**src/rtl/pipe_ctrl_pkg.sv**
```systemverilog
// Shared pipeline constants: stage indices, default depth and the
// priority encoder used to pick the oldest redirecting stage.
package rv32i_types;

  localparam int NUM_STAGES_DEF = 5;

  localparam int STG_IF  = 0;
  localparam int STG_ID  = 1;
  localparam int STG_EX  = 2;
  localparam int STG_MEM = 3;
  localparam int STG_WB  = 4;

  // Highest set bit wins: larger index means older instruction.
  function automatic logic [2:0] oldest_idx(input logic [7:0] vec);
    logic [2:0] idx;
    idx = '0;
    for (int i = 0; i < 8; i++) begin
      if (vec[i]) idx = 3'(i);
    end
    return idx;
  endfunction

endpackage

```
**src/rtl/pipe_ctrl_if.sv**
```systemverilog
// Handshake bundle between the pipeline datapath and its controller.
interface pipe_ctrl_if
  import rv32i_types::*;
#(
  parameter int NUM_STAGES = NUM_STAGES_DEF,
  parameter int CNT_W      = 32
);

  logic                  fetch_valid;
  logic [NUM_STAGES-1:0] stall_req;
  logic [NUM_STAGES-1:0] flush_req;
  logic                  perf_clr;

  logic [NUM_STAGES-1:0] stage_valid;
  logic [NUM_STAGES-1:0] pipe_ld;
  logic                  redirect_valid;
  logic [2:0]            redirect_src;
  logic                  retire;
  logic [CNT_W-1:0]      retired_cnt;
  logic [CNT_W-1:0]      stall_cnt;
  logic [CNT_W-1:0]      flush_cnt;

  modport master (
    output fetch_valid, stall_req, flush_req, perf_clr,
    input  stage_valid, pipe_ld, redirect_valid, redirect_src, retire,
    input  retired_cnt, stall_cnt, flush_cnt
  );

  modport slave (
    input  fetch_valid, stall_req, flush_req, perf_clr,
    output stage_valid, pipe_ld, redirect_valid, redirect_src, retire,
    output retired_cnt, stall_cnt, flush_cnt
  );

endinterface

```
**src/rtl/pipe_perf_cnt.sv**
```systemverilog
// Wrapping event counter; a synchronous clear beats a same-cycle increment.
module pipe_perf_cnt #(
  parameter int CNT_W = 32
) (
  input  logic             clk,
  input  logic             rst,
  input  logic             inc,
  input  logic             clr,
  output logic [CNT_W-1:0] cnt
);

  logic [CNT_W-1:0] cnt_q, cnt_d;

  always_comb begin
    cnt_d = cnt_q;
    if (clr)      cnt_d = '0;
    else if (inc) cnt_d = cnt_q + CNT_W'(1);
  end

  always_ff @(posedge clk or negedge rst) begin
    if (!rst) cnt_q <= '0;
    else      cnt_q <= cnt_d;
  end

  assign cnt = cnt_q;

endmodule

```
**src/rtl/pipe_ctrl.sv**
```systemverilog
// In-order pipeline valid/stall/flush controller with bubble collapse.
// Performance counters are built only when PIPE_CTRL_PERF_EN is defined.
module pipe_ctrl
  import rv32i_types::*;
#(
  parameter int NUM_STAGES = NUM_STAGES_DEF,
  parameter int CNT_W      = 32
) (
  input logic        clk,
  input logic        rst,
  pipe_ctrl_if.slave bus
);

  logic [NUM_STAGES-1:1] valid_q, valid_d;
  logic [NUM_STAGES-1:0] v, honoured, hold, killed;
  logic [7:0]            honoured_w;
  logic                  run_h, run_k;

  assign v        = {valid_q, bus.fetch_valid};
  assign honoured = bus.flush_req & v;

  // Walk from writeback toward fetch: stalls only propagate through
  // occupied stages, and a flush kills everything younger than itself.
  always_comb begin
    run_h  = 1'b0;
    run_k  = 1'b0;
    hold   = '0;
    killed = '0;
    for (int k = NUM_STAGES-1; k >= 0; k--) begin
      run_h     = v[k] & (bus.stall_req[k] | run_h);
      hold[k]   = run_h;
      killed[k] = run_k;
      run_k     = run_k | honoured[k];
    end
  end

  always_comb begin
    honoured_w                   = '0;
    honoured_w[NUM_STAGES-1:0]   = honoured;
  end

  always_comb begin
    valid_d = valid_q;
    for (int k = 1; k < NUM_STAGES; k++) begin
      if (killed[k])     valid_d[k] = 1'b0;
      else if (!hold[k]) valid_d[k] = v[k-1] & ~hold[k-1] & ~killed[k-1];
    end
  end

  always_ff @(posedge clk or negedge rst) begin
    if (!rst) valid_q <= '0;
    else      valid_q <= valid_d;
  end

  assign bus.stage_valid    = v & ~killed;
  assign bus.pipe_ld        = ~hold | killed;
  assign bus.redirect_valid = |honoured;
  assign bus.redirect_src   = oldest_idx(honoured_w);
  assign bus.retire         = v[NUM_STAGES-1] & ~hold[NUM_STAGES-1];

`ifdef PIPE_CTRL_PERF_EN
  logic any_hold;
  assign any_hold = |hold;

  pipe_perf_cnt #(.CNT_W(CNT_W)) u_retired_cnt (
    .clk(clk), .rst(rst), .inc(bus.retire), .clr(bus.perf_clr), .cnt(bus.retired_cnt)
  );
  pipe_perf_cnt #(.CNT_W(CNT_W)) u_stall_cnt (
    .clk(clk), .rst(rst), .inc(any_hold), .clr(bus.perf_clr), .cnt(bus.stall_cnt)
  );
  pipe_perf_cnt #(.CNT_W(CNT_W)) u_flush_cnt (
    .clk(clk), .rst(rst), .inc(bus.redirect_valid), .clr(bus.perf_clr), .cnt(bus.flush_cnt)
  );
`else
  assign bus.retired_cnt = '0;
  assign bus.stall_cnt   = '0;
  assign bus.flush_cnt   = '0;
`endif

endmodule

```
**src/flat_wrapper.sv**
```systemverilog
// flat-port wrapper written by rule: the top's interface ports become plain ports
module pipe_ctrl_flat import rv32i_types::*;
#(
  parameter int NUM_STAGES = NUM_STAGES_DEF,
  parameter int CNT_W      = 32
)
  (clk, rst, bus_fetch_valid, bus_stall_req, bus_flush_req, bus_perf_clr, bus_stage_valid, bus_pipe_ld, bus_redirect_valid, bus_redirect_src, bus_retire, bus_retired_cnt, bus_stall_cnt, bus_flush_cnt);
  pipe_ctrl_if #(.NUM_STAGES(NUM_STAGES), .CNT_W(CNT_W)) bus_i ();
  input logic clk;
  input logic rst;
  input wire logic [$bits(bus_i.fetch_valid)-1:0] bus_fetch_valid;
  input wire logic [$bits(bus_i.stall_req)-1:0] bus_stall_req;
  input wire logic [$bits(bus_i.flush_req)-1:0] bus_flush_req;
  input wire logic [$bits(bus_i.perf_clr)-1:0] bus_perf_clr;
  output wire logic [$bits(bus_i.stage_valid)-1:0] bus_stage_valid;
  output wire logic [$bits(bus_i.pipe_ld)-1:0] bus_pipe_ld;
  output wire logic [$bits(bus_i.redirect_valid)-1:0] bus_redirect_valid;
  output wire logic [$bits(bus_i.redirect_src)-1:0] bus_redirect_src;
  output wire logic [$bits(bus_i.retire)-1:0] bus_retire;
  output wire logic [$bits(bus_i.retired_cnt)-1:0] bus_retired_cnt;
  output wire logic [$bits(bus_i.stall_cnt)-1:0] bus_stall_cnt;
  output wire logic [$bits(bus_i.flush_cnt)-1:0] bus_flush_cnt;
  assign bus_i.fetch_valid = bus_fetch_valid;
  assign bus_i.stall_req = bus_stall_req;
  assign bus_i.flush_req = bus_flush_req;
  assign bus_i.perf_clr = bus_perf_clr;
  assign bus_stage_valid = bus_i.stage_valid;
  assign bus_pipe_ld = bus_i.pipe_ld;
  assign bus_redirect_valid = bus_i.redirect_valid;
  assign bus_redirect_src = bus_i.redirect_src;
  assign bus_retire = bus_i.retire;
  assign bus_retired_cnt = bus_i.retired_cnt;
  assign bus_stall_cnt = bus_i.stall_cnt;
  assign bus_flush_cnt = bus_i.flush_cnt;
  pipe_ctrl #(.NUM_STAGES(NUM_STAGES), .CNT_W(CNT_W)) u_core (.clk(clk), .rst(rst), .bus(bus_i));
endmodule
```
**config.mk**
```make
export PLATFORM = asap7
export DESIGN_NAME = pipe_ctrl_flat
export DESIGN_NICKNAME = d
export VERILOG_FILES = /design/src/rtl/pipe_ctrl_pkg.sv /design/src/rtl/pipe_ctrl_if.sv /design/src/rtl/pipe_perf_cnt.sv /design/src/rtl/pipe_ctrl.sv /design/src/flat_wrapper.sv
export SDC_FILE = /design/constraint.sdc
export NUM_CORES = 1
export LEC_CHECK = 0
export ABC_CLOCK_PERIOD_IN_PS = 220
export CAP_MARGIN = 25
export CORE_MARGIN = 1
export CORE_UTILIZATION = 40
export CORNER = TC
export DETAILED_ROUTE_END_ITERATION = 6
export DONT_BUFFER_PORTS = 1
export PLACE_DENSITY = 0.59
export SYNTH_ARGS = -nofsm -noshare
export SYNTH_HDL_FRONTEND = slang
export SYNTH_SLANG_ARGS = --single-unit
```
**constraint.sdc**
```tcl
# times in ps, capacitances in fF
create_clock -name clk -period 220 [get_ports clk]
set_input_delay 22 -clock clk [delete_from_list [all_inputs] [get_ports clk]]
set_output_delay 22 -clock clk [all_outputs]
set_load 0.5 [all_outputs]
```
==> results of run 1 <==
[layout make-up]
type                       instances  area, sq um  area share
multi-input combinational         37         3.92       0.299
tie                              100         4.37       0.333
inverter                          13        0.627      0.0477
timing repair buffer              15         1.25      0.0954
tap                               42         1.22      0.0932
clock buffer                       3        0.219      0.0166
sequential                         4         1.52       0.115
[where the power goes]
| group | switching [mW] | internal, mW |
|---|---|---|
| Sequential | 0.0116 | 0.0339 |
| Combinational | 0.0711 | 0.0812 |
| Clock | 0.00788 | 0.0137 |
| Total | 0.0906 | 0.129 |
[path summary, 6_finish.rpt]
check / startpoint / endpoint / slack [ps] / cells after the start
setup / recovery: u_core.valid_q[3] / bus_pipe_ld[0] / -16 / 4
setup reg to reg: u_core.valid_q[4] / u_core.valid_q[1] / 9 / 4
hold reg to reg: u_core.valid_q[4] / u_core.valid_q[4] / 90 / 2
min in group asynchronous: rst / u_core.valid_q[3] / 11 / 3
hold / removal: bus_stall_req[2] / u_core.valid_q[3] / 1 / 2
max in group asynchronous: rst / u_core.valid_q[1] / 193 / 3
[critical path, cell delays in order (launching register included)]
cell and delay [ps]:
DFFASRHQNx1 64, BUFx3 26, OR3x1 27, OA211x2 33
OR3x1 30
[cells by family (layout without fill, tap and decap cells)]
| group | Yosys count | in the layout |
|---|---|---|
| buffers and inverters | 112 | 31 |
| AO/OA/AOI/OAI | 20 | 20 |
| flip-flops | 4 | 4 |
| other | 2 | 100 |
| AND/OR/NAND/NOR | 17 | 17 |
[through the flow]
step	cell area, sq um	worst slack, ps	util	instances	hold slack [ps]
global route	13.1	-24.4	0.405	214	0.468
CTS	13.0	-18.5	0.399	212	1.04
floorplan	17.6	13.6	-	253	0.837
finish	13.1	-15.7	0.405	214	1.07
global placement	11.7	7.60	0.361	198	0.974
detailed placement	11.7	8.00	0.361	198	0.974
[timing repair]
item	4_1_cts	5_1_grt
endpoints found under the hold margin	5	0
pin swaps	5	4
hold buffers	4	0
setup buffers	7	2
resized for setup	3	0
setup endpoints to repair	4	6
[cells in the final DEF (no fill, tap or decap), drive strengths merged]
cell / n
TIELO: 96
BUF: 18
INV: 13
AO21: 5
AND2: 5
NAND2: 5
OR3: 4
AO32: 4
DFFASRHQN: 4
TIEHI: 4
OA211: 3
OA21: 3
AOI21: 2
NOR2: 2
OA222: 1
OR2: 1
AO22: 1
AOI22: 1
[per-layer routing]
layer / track usage / share of wire
M4: 0.0721 / 0.26
M6: 0 / 0
M5: 0.0632 / 0.22
M3: 0.0614 / 0.30
M7: 0 / 0
M2: 0.0657 / 0.21
==> results_dict.tcl, run 1 <==
set metrics [dict create \
    synth_area_leaders "BUFx2 (53%), DFFASRHQNx1 (11%), INVx1 (3.6%)" \
    cts_tree "built" \
    port_buffers 0 \
    num_vias 913 \
    critPathKind "reg -> out" \
    fp.dieW_um 7.77 \
    num_rows 21 \
    synth_area_sq_um 13.3 \
    grt_start_max_net_pins 8 \
    post-route-drc-count 0 \
    synthFlopType "DFFASRHQNx1" \
    rsz0062_at_grt "yes" \
    crit_path_max_fanout 3 \
    layout_setup_ws_ps -15.7 \
    slew_viol_final 0 \
    max_freq_ghz 4.24 \
    first_pass_iters 2 \
    synth_compound_area_frac 0.168 \
    antenna_cells 0 \
    period_share 1.07 \
    end_kind "output port" \
    overflow 0 \
    syn_avg_cell_area_sq_um 0.0860 \
    nets 188 \
    synth_simple_gate_area_frac 0.116 \
    synthCells 155 \
    io_pins 125 \
    worstPathRequired_ps 198 \
    fillers 220 \
    synth_comb_area_leader "buffers and inverters" \
    period_needed_ps 236 \
    hold_viol 0 \
    arrival_ps 214 \
    ys_types 23 \
    grt_pass1_wl_um 381 \
    layout-drive-gt1-share 0.209 \
    yosysSeqAreaShare 0.114 \
    worstSkewPairLatency_ps 34 \
    synthXorXnorAreaFrac 0 \
    synth_top_area_share 0.531 \
    outcome "finished with violations" \
    largest_register_ffs 4 \
    p_leak_nw 7.15 \
    p_per_area_nw_per_um2 16700 \
    cts_made_buffers 3 \
    slew_headroom 0.863 \
    ant_nets 0 \
    first_iter_violations 1 \
    cts_root_buf "BUFx2" \
    grt_pass1_vias 960 \
    violations "setup timing" \
    via_per_inst 4.27 \
    async_reset_ff_frac 1.00 \
    gp_congestion 0.475 \
    finalPower_mw 0.219 \
    cts.sinks 4 \
    maxCapViolations 0 \
    synth_most_common_cell "BUFx2" \
    cp-start-kind "flop" \
    dieArea_sq_um 60.4 \
    final-setup-viol-count 5 \
    ys_warn_count 1 \
    tns_ps -41.3 \
    m4_length_um 74 \
    routed_wl_um 282 \
    ir_worst_vdd_mv 6.91 \
    drt-m2-wl_um 59 \
    wl_per_cell_um 1.32 \
    worst_pin_slew_ps 43.8 \
    syn_to_final_growth_pct -1.42 \
    fp.dieH_um 7.77 \
    hp-class "in -> reg" \
    wl_m3_um 84 \
    finClkSkew_ps 1.34 \
    largest_register "u_core.valid_q" \
    dp_hpwl_um 260 \
    yosys.area_share.adder 0 \
    yosys.area.top_type "BUFx2" \
    initial_core_util 0.411 \
    clk_pin_slew_ps 9 \
    ys_ff_latch 4 \
    clock_path_buffers 2 \
    synthTopCellsByCount "BUFx2 (97), INVx1 (11), AND2x2 (5), AO21x1 (5)" \
    core_sq_um 32.5 \
    grtUsageTotal 0.0501 \
    top_regs "u_core.valid_q (4)" \
    cts_max_level 1 \
]
(Power assumes the default switching activity.)
==> run 2: changes to the inputs <==
Settings changed: SETUP_SLACK_MARGIN set to 10.0.
==> run 2 against run 1 <==
Compared with the run above:
- the run still ends with setup timing unresolved
- die area unchanged
- worst hold slack better by 0.23 ps
- via count up 0.33%
- sequential power about the same
- sequential share of layout area is 0.051 points lower
- first-iteration DRC count stayed put
- register-to-register slack is essentially flat
- sequential cell count is the same
- count of clock-buffer cells in the layout unchanged
- routed wire length rose by 0.35%
- largest power group unchanged
==> results_dict.tcl, run 2 (synthesis results as in run 1) <==
set metrics [dict create \
    grtUsageTotal 0.0501 \
    core_sq_um 32.5 \
    combPwrFrac 0.697 \
    cts_tree "built" \
    largest_register_ffs 4 \
    first_iter_violations 1 \
    fp.dieW_um 7.77 \
    ant_nets 0 \
    nets 188 \
    max_freq_ghz 4.24 \
    violations "setup timing" \
    overflow 0 \
    wl_per_cell_um 1.32 \
    cts.sinks 4 \
    fillers 219 \
    finClkSkew_ps 1.34 \
    layout_common_cells "TIELOx1 (96), INVx1 (11), BUFx3 (11), BUFx2 (7)" \
    final_area_sq_um 13.2 \
    via_per_inst 4.28 \
    critPathSlowestCell "DFFASRHQNx1" \
    layout_setup_ws_ps -15.9 \
    p_int_mw 0.131 \
    grt_start_max_net_pins 8 \
    worstPathRequired_ps 198 \
    hold_viol 0 \
    fin_hold_ws_ps 1.30 \
    antenna_cells 0 \
    rsz0062_at_grt "yes" \
    dp_hpwl_um 260 \
    worstPathCellList "BUFx3 > OR3x1 > OA211x2 > OR3x1" \
    clk_pin_slew_ps 9 \
    hp-class "in -> reg" \
    p_leak_nw 7.28 \
    period_share 1.07 \
    pre_cts_ws_ps 8.00 \
    num_vias 916 \
    dieArea_sq_um 60.4 \
    routed_wl_um 283 \
    switchingPower_mw 0.0914 \
    cp-start-kind "flop" \
    grt_pass1_vias 958 \
    final-setup-viol-count 5 \
    period_needed_ps 236 \
    arrival_ps 214 \
    final_common_cell "TIELOx1" \
    worst_pin_slew_ps 43.8 \
    cts_root_buf "BUFx2" \
    cts_made_buffers 3 \
    grt_pass1_wl_um 380 \
    first_pass_iters 2 \
    critPathKind "reg -> out" \
    layout-drive-gt1-share 0.209 \
    gp_congestion 0.475 \
    slowest_delay_ps 64 \
    reg2regPathDepth 4 \
    holdPathStages 2 \
    largest_register "u_core.valid_q" \
    maxCapViolations 0 \
    path_common_cell "OR3x1" \
    tns_ps -42.0 \
    slew_viol_final 0 \
    port_buffers 0 \
    p_sw_frac 0.412 \
    ir_worst_vdd_mv 6.90 \
    initial_core_util 0.411 \
    p_per_area_nw_per_um2 16800 \
    top_regs "u_core.valid_q (4)" \
    postPlaceCellArea_sq_um 11.7 \
    clock_path_buffers 2 \
    pwr-share-seq 0.205 \
    crit_path_max_fanout 3 \
    io_pins 125 \
    end_kind "output port" \
    slew_headroom 0.863 \
    outcome "finished with violations" \
    num_rows 21 \
    worstSkewPairLatency_ps 34 \
    fp.dieH_um 7.77 \
    post-route-drc-count 0 \
    power_frac_clock 0.097 \
    cts_max_level 1 \
    syn_to_final_growth_pct -0.984 \
]
[run 2: power groups by stage]
stage	sequential [mW]	combinational [mW]	clock [mW]
after floorplan	0.0469	0.136	0
after global placement	0.0493	0.115	0
after detailed placement	0.0493	0.116	0
after CTS	0.0459	0.148	0.0218
after global routing	0.0465	0.164	0.0232
final	0.0456	0.155	0.0216
[run 2: layout make-up]
| cell class | instances | area [sq um] | area share |
|---|---|---|---|
| inverters | 13 | 0.627 | 0.0475 |
| tie cells | 100 | 4.37 | 0.331 |
| multi-input cells | 37 | 3.98 | 0.302 |
| flip-flops and latches | 4 | 1.52 | 0.115 |
| well taps | 42 | 1.22 | 0.0928 |
| clock buffers | 3 | 0.219 | 0.0166 |
| repair buffers | 15 | 1.25 | 0.0950 |
[run 2: final timing paths]
| path | start | to | slack, ps |
|---|---|---|---|
| min in group asynchronous | rst | u_core.valid_q[3] | 11 |
| worst max-delay path | u_core.valid_q[3] | bus_pipe_ld[0] | -16 |
| max in group asynchronous | rst | u_core.valid_q[1] | 193 |
| worst min register to register | u_core.valid_q[4] | u_core.valid_q[4] | 90 |
| worst max register to register | u_core.valid_q[4] | u_core.valid_q[1] | 9 |
| worst min-delay path | bus_stall_req[2] | u_core.valid_q[3] | 1 |
[run 2: per-stage QoR]
step	power, mW	std cells	util
CTS	0.216	212	0.399
global placement	0.165	198	0.361
floorplan	0.183	253	-
finish	0.222	214	0.407
global route	0.234	214	0.407
detailed placement	0.165	198	0.361
[run 2: worst max-delay path: cells and delay by family, from the launching register on]
| family | cells | cell delay [ps] |
|---|---|---|
| simple gates | 2 | 57 |
| buf+inv | 1 | 26 |
| flops | 1 | 64 |
| compound gates | 1 | 33 |
[run 2: routing by layer]
| metal | wire, um | part of all wire | up-vias | global-route usage |
|---|---|---|---|---|
| M7 | 0 | 0 | - | 0 |
| M6 | 0 | 0 | 0 | 0 |
| M5 | 63 | 0.22 | 0 | 0.0632 |
| M4 | 73 | 0.26 | 66 | 0.0721 |
| M3 | 86 | 0.30 | 132 | 0.0614 |
| M2 | 60 | 0.21 | 393 | 0.0657 |
| M1 | - | - | 325 | - |
[run 2: timing repair]
item                                    4_1_cts  5_1_grt
endpoints found under the setup margin        8       11
hold endpoints to repair                      5        0
resized for setup                             3        1
hold buffers                                  4        0
pin swaps                                     6        5
setup buffers                                 7        2
==> run 3: changes to the inputs <==
Settings changed: HOLD_SLACK_MARGIN set to 3.0.
==> run 3 against run 2 <==
Compared with the run above:
- the run still ends with setup timing unresolved
- clock skew unchanged
- setup slack worse by 0.27 ps
- routed wire length up 1.1%
- largest power group unchanged
==> results_dict.tcl, run 3 (synthesis results as in run 1) <==
set metrics [dict create \
    routed_wl_um 286 \
    timing.rr.end "u_core.valid_q[1]" \
    initial_core_util 0.411 \
    gp_congestion 0.475 \
    hp-class "in -> reg" \
    slew_viol_final 0 \
    cts.sinks 4 \
    p_leak_nw 7.45 \
    fin_hold_ws_ps 5.42 \
    worstPathRequired_ps 198 \
    antenna_cells 0 \
    grt_pass1_wl_um 385 \
    cts_max_level 1 \
    final_common_cell "TIELOx1" \
    p_int_mw 0.133 \
    critPathSlowestCell "DFFASRHQNx1" \
    crit_end "bus_pipe_ld[0]" \
    ir_worst_vdd_mv 6.93 \
    power_frac_clock 0.096 \
    placed_cells 198 \
    dieArea_sq_um 60.4 \
    layout_common_cells "TIELOx1 (96), INVx1 (11), BUFx3 (11), BUFx2 (9)" \
    highest_layer "M5" \
    p_sw_frac 0.411 \
    clk_pin_slew_ps 9 \
    violations "setup timing" \
    postPlaceCellArea_sq_um 11.7 \
    io_pins 125 \
    grt_pass1_vias 973 \
    num_vias 930 \
    finClkSkew_ps 1.34 \
    worst_pin_slew_ps 44.5 \
    arrival_ps 214 \
    worstPathCellList "INVx4 > NAND2x2 > INVx2 > OR3x1 > OR3x1" \
    end_kind "output port" \
    path_buf_inv 2 \
    period_share 1.07 \
    hold_viol 0 \
    crit_path_max_fanout 7 \
    fp.dieW_um 7.77 \
    wl_per_cell_um 1.32 \
    overflow 0 \
    first_pass_iters 2 \
    grt_start_max_net_pins 8 \
    top_regs "u_core.valid_q (4)" \
    max_freq_ghz 4.23 \
    layout_setup_ws_ps -16.2 \
    ff2ff_setup_slack_ps 8 \
    nets 190 \
    cp-start-kind "flop" \
    cts_made_buffers 3 \
    outcome "finished with violations" \
    syn_to_final_growth_pct 0.110 \
    tns_ps -44.8 \
    finalPower_mw 0.225 \
    layout-drive-gt1-share 0.218 \
    wl_m3_um 89 \
    period_needed_ps 236 \
    r2r_start "u_core.valid_q[4]" \
    cp.depth 5 \
    dp_hpwl_um 260 \
    critical_path.top_delay_family "simple AND/OR/NAND/NOR gates" \
    core_sq_um 32.5 \
    final-setup-viol-count 5 \
    m4_length_um 72 \
    slowest_delay_ps 69 \
    p_per_area_nw_per_um2 16900 \
    rsz0062_at_grt "yes" \
    drt-m2-wl_um 62 \
    startpoint "u_core.valid_q[4]" \
    fin_cells 216 \
    worstSkewPairLatency_ps 34 \
    cts_tree "built" \
    largest_register "u_core.valid_q" \
    largest_register_ffs 4 \
    slew_headroom 0.861 \
    critPathKind "reg -> out" \
    clock_path_buffers 2 \
    final_area_sq_um 13.3 \
    port_buffers 0 \
    maxCapViolations 0 \
    fp.dieH_um 7.77 \
    post-route-drc-count 0 \
    pwr-share-seq 0.203 \
    switchingPower_mw 0.0924 \
    cts_root_buf "BUFx2" \
    num_rows 21 \
    first_iter_violations 4 \
    ant_nets 0 \
    via_per_inst 4.31 \
    reg2regPathDepth 4 \
    grtUsageTotal 0.0506 \
    combPwrFrac 0.701 \
    path_common_cell "OR3x1" \
]
[run 3: layer usage]
| layer | up-vias | global-route usage |
|---|---|---|
| M6 | 0 | 0 |
| M7 | - | 0 |
| M5 | 0 | 0.0618 |
| M4 | 66 | 0.0714 |
| M2 | 403 | 0.0663 |
| M3 | 132 | 0.0647 |
| M1 | 329 | - |
[run 3: repair_timing]
action,4_1_cts,5_1_grt
setup endpoints to repair,8,11
gates resized for setup,3,1
hold buffers,6,0
hold endpoints to repair,6,0
setup buffers,7,2
pin swaps,6,5
[run 3: final cells by class]
class	count	area [sq um]
timing repair buffer	17	1.40
tie	100	4.37
clock buffer	3	0.219
sequential	4	1.52
multi-input combinational	37	3.98
fill	219	19.1
tap	42	1.22
inverter	13	0.627
[run 3: worst min-delay path by stage]
| stage | startpoint | endpoint | cells after the start |
|---|---|---|---|
| 2_1_floorplan | rst | u_core.valid_q[1] | 0 |
| 3_3_place_gp | rst | u_core.valid_q[4] | 0 |
| 3_5_place_dp | rst | u_core.valid_q[3] | 0 |
| 4_1_cts | bus_stall_req[1] | u_core.valid_q[2] | 2 |
| 5_1_grt | bus_stall_req[1] | u_core.valid_q[2] | 2 |
| 6_report | bus_stall_req[1] | u_core.valid_q[2] | 2 |
[run 3: stage by stage]
| step | utilization | setup WS, ps |
|---|---|---|
| floorplan | - | 13.6 |
| global route | 0.411 | -24.4 |
| CTS | 0.404 | -18.5 |
| finish | 0.411 | -16.2 |
| global placement | 0.361 | 7.60 |
| detailed placement | 0.361 | 8.00 |
[run 3: power by group through the flow]
stage                     registers [mW]  logic [mW]  clock network (mW)
after global placement            0.0493       0.115                   0
after floorplan                   0.0469       0.136                   0
final                             0.0457       0.158              0.0216
after detailed placement          0.0493       0.116                   0
after global routing              0.0465       0.167              0.0232
after CTS                         0.0459       0.151              0.0218
[run 3: worst reg2reg max path, delay by kind of cell (launching register included)]
kind | cells | stage delay, ps
DFF | 1 | 71
buffers and inverters | 1 | 29
AOI/OAI and AO/OA | 3 | 105
